<file path="src/rtl/car_pkg.sv">
// Shared encodings for the car drive path.
// Owner indices, drive bit positions and arbiter states.
package car_pkg;

  localparam int OWN_MAN  = 0;
  localparam int OWN_SEMI = 1;
  localparam int OWN_AUTO = 2;

  localparam int MV_FWD   = 3;
  localparam int MV_BACK  = 2;
  localparam int MV_LEFT  = 1;
  localparam int MV_RIGHT = 0;

  typedef enum logic [1:0] {
    ARB_IDLE,
    ARB_GRANT,
    ARB_DRAIN
  } arb_state_t;

  // Clear both bits of any opposing pair.
  function automatic logic [3:0] sanitise(input logic [3:0] c);
    logic [3:0] r;
    r = c;
    if (c[MV_FWD] && c[MV_BACK]) begin
      r[MV_FWD]  = 1'b0;
      r[MV_BACK] = 1'b0;
    end
    if (c[MV_LEFT] && c[MV_RIGHT]) begin
      r[MV_LEFT]  = 1'b0;
      r[MV_RIGHT] = 1'b0;
    end
    return r;
  endfunction

endpackage

</file>
<file path="src/rtl/drive_cmd_filter.sv">
// Selects one requester's command by one-hot select
// and removes conflicting direction pairs.
module drive_cmd_filter
  import car_pkg::*;
(
  input  logic [3:0] cmd_man,
  input  logic [3:0] cmd_semi,
  input  logic [3:0] cmd_auto,
  input  logic [2:0] sel,
  output logic [3:0] filt
);

  logic [3:0] raw;

  // One-hot select; no selection yields an all-zero command.
  always_comb begin
    raw = 4'b0000;
    unique case (1'b1)
      sel[OWN_MAN]:  raw = cmd_man;
      sel[OWN_SEMI]: raw = cmd_semi;
      sel[OWN_AUTO]: raw = cmd_auto;
      default:       raw = 4'b0000;
    endcase
  end

  assign filt = sanitise(raw);

endmodule

</file>
<file path="src/rtl/drive_arbiter.sv">
// Fixed-priority owner of the drive output with dead-time on handover/reversal.
// Optional idle-owner timeout under DRIVE_ARB_WATCHDOG_EN.
module drive_arbiter
  import car_pkg::*;
#(
  parameter int DEAD_TIME   = 4,
  parameter int WDOG_CYCLES = 1024
) (
  input  logic       clk,
  input  logic       rst,
  input  logic       enable,
  input  logic [2:0] req,
  input  logic [3:0] cmd_man,
  input  logic [3:0] cmd_semi,
  input  logic [3:0] cmd_auto,
  output logic [2:0] grant,
  output logic [3:0] move_signal,
  output logic       busy
);

  localparam int CW = (DEAD_TIME > 1) ? $clog2(DEAD_TIME) : 1;

  if (DEAD_TIME < 1) begin : g_bad_dead
    $error("DEAD_TIME must be >= 1");
  end
  if (WDOG_CYCLES < 1) begin : g_bad_wdog
    $error("WDOG_CYCLES must be >= 1");
  end

  arb_state_t state, next_state;
  logic [2:0] next_grant;
  logic [3:0] next_move;
  logic [CW-1:0] cnt, next_cnt;

  logic [2:0] win;
  logic [2:0] sel;
  logic [3:0] filt;
  logic drop, preempt, reversal, wd_fire, stay;

  assign win[OWN_MAN]  = req[OWN_MAN];
  assign win[OWN_SEMI] = req[OWN_SEMI] & ~req[OWN_MAN];
  assign win[OWN_AUTO] = req[OWN_AUTO] & ~req[OWN_SEMI] & ~req[OWN_MAN];

  assign sel = (state == ARB_GRANT) ? grant : win;

  drive_cmd_filter u_filt (
    .cmd_man  (cmd_man),
    .cmd_semi (cmd_semi),
    .cmd_auto (cmd_auto),
    .sel      (sel),
    .filt     (filt)
  );

  assign drop    = ~|(req & grant);
  assign preempt = |(req & (grant - 3'd1));
  assign reversal =
    (filt[MV_BACK] & move_signal[MV_FWD]) |
    (filt[MV_FWD] & move_signal[MV_BACK]);

`ifdef DRIVE_ARB_WATCHDOG_EN
  localparam int WW = $clog2(WDOG_CYCLES + 1);
  logic [WW-1:0] wd_cnt, next_wd;

  assign wd_fire = (filt == 4'b0000) &&
                   (wd_cnt == WW'(WDOG_CYCLES - 1));

  // Run length of idle filtered commands while staying in GRANT.
  always_comb begin
    next_wd = '0;
    if (stay && filt == 4'b0000)
      next_wd = wd_cnt + WW'(1);
  end

  // Idle-run counter register, cleared on reset and disable.
  always_ff @(posedge clk) begin
    if (rst || !enable) wd_cnt <= '0;
    else                wd_cnt <= next_wd;
  end
`else
  assign wd_fire = 1'b0;
`endif

  assign stay = (state == ARB_GRANT) &&
                !(drop || preempt || reversal || wd_fire);

  // Next-state and registered-output decode.
  always_comb begin
    next_state = state;
    next_grant = grant;
    next_move  = move_signal;
    next_cnt   = cnt;
    unique case (state)
      ARB_IDLE: begin
        next_grant = 3'b000;
        next_move  = 4'b0000;
        if (|req) begin
          next_state = ARB_GRANT;
          next_grant = win;
          next_move  = filt;
        end
      end
      ARB_GRANT: begin
        if (stay) begin
          next_move = filt;
        end else begin
          next_state = ARB_DRAIN;
          next_grant = 3'b000;
          next_move  = 4'b0000;
          next_cnt   = CW'(DEAD_TIME - 1);
        end
      end
      ARB_DRAIN: begin
        next_grant = 3'b000;
        next_move  = 4'b0000;
        if (cnt == '0) begin
          if (|req) begin
            next_state = ARB_GRANT;
            next_grant = win;
            next_move  = filt;
          end else begin
            next_state = ARB_IDLE;
          end
        end else begin
          next_cnt = cnt - CW'(1);
        end
      end
      default: begin
        next_state = ARB_IDLE;
        next_grant = 3'b000;
        next_move  = 4'b0000;
        next_cnt   = '0;
      end
    endcase
  end

  // State and outputs; disable acts exactly like reset.
  always_ff @(posedge clk) begin
    if (rst || !enable) begin
      state       <= ARB_IDLE;
      grant       <= 3'b000;
      move_signal <= 4'b0000;
      cnt         <= '0;
      busy        <= 1'b0;
    end else begin
      state       <= next_state;
      grant       <= next_grant;
      move_signal <= next_move;
      cnt         <= next_cnt;
      busy        <= (next_state != ARB_IDLE);
    end
  end

endmodule

</file>
<file path="config.mk">
export PLATFORM = asap7
export DESIGN_NAME = drive_arbiter
export DESIGN_NICKNAME = d
export VERILOG_FILES = /design/src/rtl/car_pkg.sv /design/src/rtl/drive_cmd_filter.sv /design/src/rtl/drive_arbiter.sv
export SDC_FILE = /design/constraint.sdc
export NUM_CORES = 1
export LEC_CHECK = 0
export ABC_AREA = 1
export ABC_CLOCK_PERIOD_IN_PS = 510
export BUFFER_PORTS_ARGS = -buffer_cell BUFx2_ASAP7_75t_R
export CORE_MARGIN = 2
export CORE_UTILIZATION = 50
export CORNER = TC
export CTS_CLUSTER_DIAMETER = 50
export DETAILED_ROUTE_END_ITERATION = 7
export PLACE_DENSITY = 0.75
export SLEW_MARGIN = 10
export SYNTH_ARGS = -nofsm -noshare
export SYNTH_HDL_FRONTEND = slang
export SYNTH_SLANG_ARGS = --single-unit
</file>
<file path="constraint.sdc">
# times in ps, capacitances in fF
create_clock -name clk -period 510 [get_ports clk]
set_input_delay 0 -clock clk [delete_from_list [all_inputs] [get_ports clk]]
set_output_delay 0 -clock clk [all_outputs]
set_load 2 [all_outputs]
</file>
==> flow_metrics.tcl, run 1 <==
set metrics [dict create \
    ys_top_cells_by_count "NOR2x1 (27), INVx1 (25), NAND2x1 (14), DFFHQNx1 (12), OAI21x1 (10)" \
    endpoint_kind "register" \
    root_buffer "BUFx2" \
    worstPathRequired_ps 539 \
    post-route-period-util_pct 69.1 \
    yosys.area.top_type_share_pct 25.5 \
    yosysWarnings 1 \
    yosysTopAreaCell "DFFHQNx1" \
    p_leak_nw 13.0 \
    initial_core_util_pct 55.0 \
    tritoncts "done" \
    grt_pass1_vias 993 \
    cts_sinks 12 \
    power_density_nw_per_um2 4070 \
    final_area_um2 16.7 \
    synth_ff_type "DFFHQNx1" \
    cp-start-kind "register" \
    async_flop_share_pct 0 \
    yosysSeqAreaShare_pct 25.5 \
    final-setup-viol-count 0 \
    wl_m3_um 130 \
    hold_viol 0 \
    drt_iter0_drc 16 \
    hold_class "in -> reg" \
    max_freq_mhz 2840 \
    critical-path-max-stage-delay_ps 89 \
    die_h_um 9.24 \
    critPathKind "reg -> reg" \
    antenna_cells 0 \
    path_max_fanout 7 \
    rows 18 \
    first_pass_iters 2 \
    clk_path_buf_depth 2 \
    cts_setup_buffers 0 \
    synth.cell_area_um2 13.7 \
    syn_nets 141 \
    top_layer_used "M5" \
    overflow 0 \
    gp_congestion 0.491 \
    port_buffers 25 \
    postRouteAntennaNets 0 \
    wl_per_cell_um 1.45 \
    wl_um 272 \
    die_w_um 9.24 \
    track_usage_pct 3.92 \
    synth_seq_cells 12 \
    synth_cells 123 \
    power.total_mw 0.0679 \
    max-slew-margin-rel_pct 69.9 \
    post-dp-hpwl_um 240 \
    skew_ps 3.11 \
    vdd_drop_max_mv 2.13 \
    area_growth_pct 21.8 \
    htreeDepth 1 \
    tightest_slew_ps 96.4 \
    drt-m2-wl_um 113 \
    grt_max_degree 8 \
    synth_cell_types 24 \
    clk_latency_ps 41 \
    io-pin-count 26 \
    vias_per_cell 5.32 \
    clk_pin_slew_ps 23 \
    fp.dieArea_um2 85.3 \
    synth.area.top_cells "DFFHQNx1 (26%), NOR2x1 (17%), NAND2x1 (8.9%)" \
    num_vias 994 \
    grt_pass1_wl_um 443 \
    rsz0062_at_grt "no" \
    layout.nets 170 \
    core_area_um2 24.9 \
    syn_area_per_cell_um2 0.111 \
    fillCellCount 162 \
    wl_m4_um 18 \
    path_cells "INVx4 -> NOR2x2 -> NOR2x1 -> OAI21x1 -> NAND2x1 -> NOR2x1 -> NAND2x1 -> OAI21x1 -> OAI21x1 -> NAND3x2 -> NOR2x1" \
    post-synth-top-count-cell "NOR2x1" \
    remaining_drc_errors 0 \
    critical_path_arrival_ps 382 \
    cts_resized 0 \
    cap_violations 0 \
    status "finished clean" \
    drv_slew 0 \
    finalCriticalPeriod_ps 352 \
    setup-tns-final_ps 0 \
    dpl_cell_area_um2 16.3 \
    cts_buffers 3 \
    crit_slowest_cell "DFFHQNx1" \
    layout-drive-gt1-share_pct 30.5 \
]
timing repair:
item,CTS,global route
endpoints found under the hold margin,1,0
hold buffers,1,0
endpoints found under the setup margin,0,0
kinds of logic (layout without fill, tap and decap cells):
group | Yosys count | count (layout) | share of synthesized area, %
simple gates | 58 | 58 | 42.0
buf+inv | 29 | 57 | 11.5
flops | 12 | 12 | 25.5
xor+xnor | 1 | 1 | 1.17
compound gates | 23 | 23 | 19.8
per-layer routing:
layer	up-vias	track usage, %
M3	46	7.84
M1	432	-
M7	-	0
M2	504	8.08
M6	0	0
M5	0	1.42
M4	12	1.64
final timing paths:
check	from	to	slack, ps	depth (start not counted)
max reg2reg	state[1]	move_signal[2]	158	11
min reg2reg	cnt[0]	cnt[0]	79	2
max	state[1]	move_signal[2]	158	11
min	req[0]	grant[0]	2	3
critical path: cells and delay by family (launching register included):
kind | cells | cell delay, ps
simple gates | 7 | 152
compound gates | 3 | 72
buf+inv | 1 | 24
flops | 1 | 89
sequential cells by signal, summed over array words and instances, names as in the netlist:
| register | count |
|---|---|
| move_signal | 4 |
| state | 2 |
| grant | 3 |
| busy | 1 |
| cnt | 2 |
layout make-up:
cell class | count | area [um2] | share of cell area (%)
clock buffers | 4 | 0.335 | 2.01
inverters | 27 | 1.28 | 7.69
multi-input cells | 82 | 8.63 | 51.7
flip-flops and latches | 12 | 3.50 | 21.0
well taps | 36 | 1.05 | 6.29
repair buffers | 26 | 1.90 | 11.4
placed cells by master (no fill, tap or decap), drive strengths merged, types with 3 or more instances in the layout:
| cell | Yosys | layout |
|---|---|---|
| NAND3 | 3 | 3 |
| DFFHQN | 12 | 12 |
| OAI21 | 10 | 10 |
| NAND2 | 15 | 15 |
| AND2 | 5 | 5 |
| INV | 27 | 27 |
| AOI21 | 5 | 5 |
| NOR2 | 29 | 29 |
| BUF | 2 | 30 |
metrics by stage:
step | setup WS [ps] | hold slack (ps) | std cells | util (%)
after floorplan | 210 | 2.57 | 123 | -
after global placement | 164 | 32.0 | 182 | 65.3
after detailed placement | 158 | 32.6 | 182 | 65.3
after CTS | 158 | 1.07 | 187 | 67.0
after global routing | 145 | 1.39 | 187 | 67.0
final | 158 | 1.76 | 187 | 67.0
power by group:
group,switching (mW),total (mW),internal (mW)
clock,0.00935,0.0189,0.00959
sequential,0.00135,0.0304,0.0290
combinational,0.0110,0.0186,0.00757
Power figures use the tool's default switching activity.
==> inputs of run 2 (changes only) <==
- ABC_AREA: 1 -> 0
- ABC_CLOCK_PERIOD_IN_PS: 510 -> 320
- CORE_UTILIZATION: 50 -> 46
- clock period: 510 -> 320 ps (I/O delays scaled with it)
==> run 2 against run 1 <==
  * Fmax grew 12%
  * Cell area is 15% lower
  * Worst setup slack got worse by 150 ps
  * Combinational power increased by 31%
  * Clock-buffer cell count is 1 lower
  * Register-to-register slack worse by 150 ps
  * Global-route usage rose by 0.15 points
==> flow_metrics.tcl, run 2 <==
set metrics [dict create \
    largest_reg_flops 4 \
    p_leak_nw 12.3 \
    worstPathRequired_ps 356 \
    max_freq_mhz 3180 \
    grt_pass1_wl_um 414 \
    hold_viol 0 \
    reg2reg_slack_ps 5 \
    clk_path_buf_depth 2 \
    vdd_drop_max_mv 2.40 \
    layout.nets 140 \
    root_buffer "BUFx2" \
    hold_class "in -> reg" \
    layout-drive-gt1-share_pct 60.0 \
    antenna_cells 0 \
    yosysSeqAreaShare_pct 32.7 \
    grt_pass1_vias 892 \
    core_area_um2 21.8 \
    postRouteAntennaNets 0 \
    yosysWarnings 1 \
    rsz0062_at_grt "no" \
    remaining_drc_errors 0 \
    io-pin-count 26 \
    path_max_fanout 8 \
    synth_seq_cells 12 \
    track_usage_pct 4.07 \
    ys_top_cells_by_count "INVx1 (16), DFFHQNx1 (12), OA21x2 (8), AND2x2 (6)" \
    layout_commonest_cell "BUFx2" \
    port_buffers 25 \
    syn_nets 104 \
    vias_per_cell 6.20 \
    overflow 0 \
    cts_buffers 3 \
    fillCellCount 128 \
    final-setup-viol-count 0 \
    post-synth-top-count-cell "INVx1" \
    clk_pin_slew_ps 21 \
    synth_cell_types 25 \
    tritoncts "done" \
    post-dp-hpwl_um 224 \
    status "finished clean" \
    cap_violations 0 \
    wl_m3_um 122 \
    synth.area.top_cells "DFFHQNx1 (33%), OA21x2 (7.6%), INVx1 (6.5%)" \
    wl_per_cell_um 1.71 \
    cts_sinks 12 \
    tightest_slew_ps 41.1 \
    area_growth_pct 32.1 \
    async_flop_share_pct 0 \
    drt_iter0_drc 44 \
    max-slew-margin-rel_pct 87.1 \
    first_pass_iters 4 \
    synth.cell_area_um2 10.7 \
    cp-start-kind "register" \
    num_vias 955 \
    post-route-period-util_pct 98.3 \
    critPathKind "reg -> reg" \
    yosysTopAreaCell "DFFHQNx1" \
    setup-tns-final_ps 0 \
    critical_path_arrival_ps 351 \
    layout_common_cells "BUFx2 (33), INVx1 (16), DFFHQNx1 (11), OA21x2 (8), AND2x2 (6)" \
    syn_area_per_cell_um2 0.124 \
    htreeDepth 1 \
    drv_slew 0 \
    die_w_um 8.82 \
    reg_top3 "move_signal x4, grant x3" \
    gp_congestion 0.499 \
    wl_m4_um 35 \
    initial_core_util_pct 49.1 \
    power_density_nw_per_um2 6730 \
    yosys.area.top_type_share_pct 32.7 \
    synth_ff_type "DFFHQNx1" \
    finalCriticalPeriod_ps 315 \
    grt_max_degree 9 \
    wl_um 264 \
    skew_ps 2.24 \
    dpl_cell_area_um2 13.5 \
    fp.dieArea_um2 77.8 \
    rows 17 \
    endpoint_kind "register" \
    synth_cells 86 \
    die_h_um 8.82 \
    drt-m2-wl_um 90 \
    final_area_um2 14.1 \
    clk_latency_ps 40 \
    largest-register "move_signal" \
]
run 2: report_power, final:
| group | total, mW | leakage, nW | switching (mW) | internal [mW] |
|---|---|---|---|---|
| combinational | 0.0243 | 9.40 | 0.0117 | 0.0126 |
| sequential | 0.0475 | 2.71 | 0.00117 | 0.0463 |
| clock | 0.0234 | 0.205 | 0.0137 | 0.00970 |
run 2: cells by family (layout without fill, tap and decap cells):
group | count (synthesis) | after routing | share of synthesized area, %
AO/OA/AOI/OAI | 30 | 30 | 36.1
buffers and inverters | 19 | 53 | 8.99
flip-flops | 12 | 12 | 32.7
AND/OR/NAND/NOR | 25 | 25 | 22.2
run 2: final cells by class:
class,count,area (um2),area share (%)
flip-flops and latches,12,3.51,24.8
multi-input cells,55,6.24,44.1
well taps,34,0.991,7.01
inverters,18,0.816,5.77
repair buffers,32,2.36,16.7
clock buffers,3,0.219,1.55
run 2: worst max-delay path: stages (launching register included):
cell and delay, ps:
DFFHQNx2 75, BUFx3 29, OA21x2 25, OA21x2 26, AO221x1 34, OR3x1 40
AO21x2 40, AO221x2 39
run 2: final timing paths:
kind / start / endpoint / cells after the start
setup / recovery: state[0] / cnt[1] / 7
hold / removal: req[0] / grant[0] / 3
setup reg to reg: state[0] / cnt[1] / 7
hold reg to reg: cnt[0] / cnt[0] / 1
run 2: layer usage:
metal | track usage (%) | up-vias | share of wire [%]
M7 | 0 | - | 0
M6 | 0 | 0 | 0
M5 | 1.54 | 0 | 6.1
M4 | 1.84 | 17 | 13
M3 | 7.75 | 78 | 46
M2 | 8.67 | 474 | 34
M1 | - | 386 | -
run 2: what timing repair did:
action / CTS / global route
resized for setup: 0 / 1
endpoints found under the setup margin: 0 / 3
hold buffers: 5 / 0
hold endpoints to repair: 3 / 0
setup buffers: 0 / 0
run 2: per-stage QoR:
stage          std cells  utilization [%]  hold WS [ps]  worst slack [ps]  power, mW
6_report             154             64.8          3.00              5.36     0.0952
5_1_grt              154             64.8          1.00             0.626     0.0984
4_1_cts              154             64.8          2.62              5.65     0.0955
3_5_place_dp         146             62.1          32.4              6.69     0.0720
3_3_place_gp         146             62.1          33.6              12.0     0.0719
2_1_floorplan         86                -          1.85              22.7     0.0644
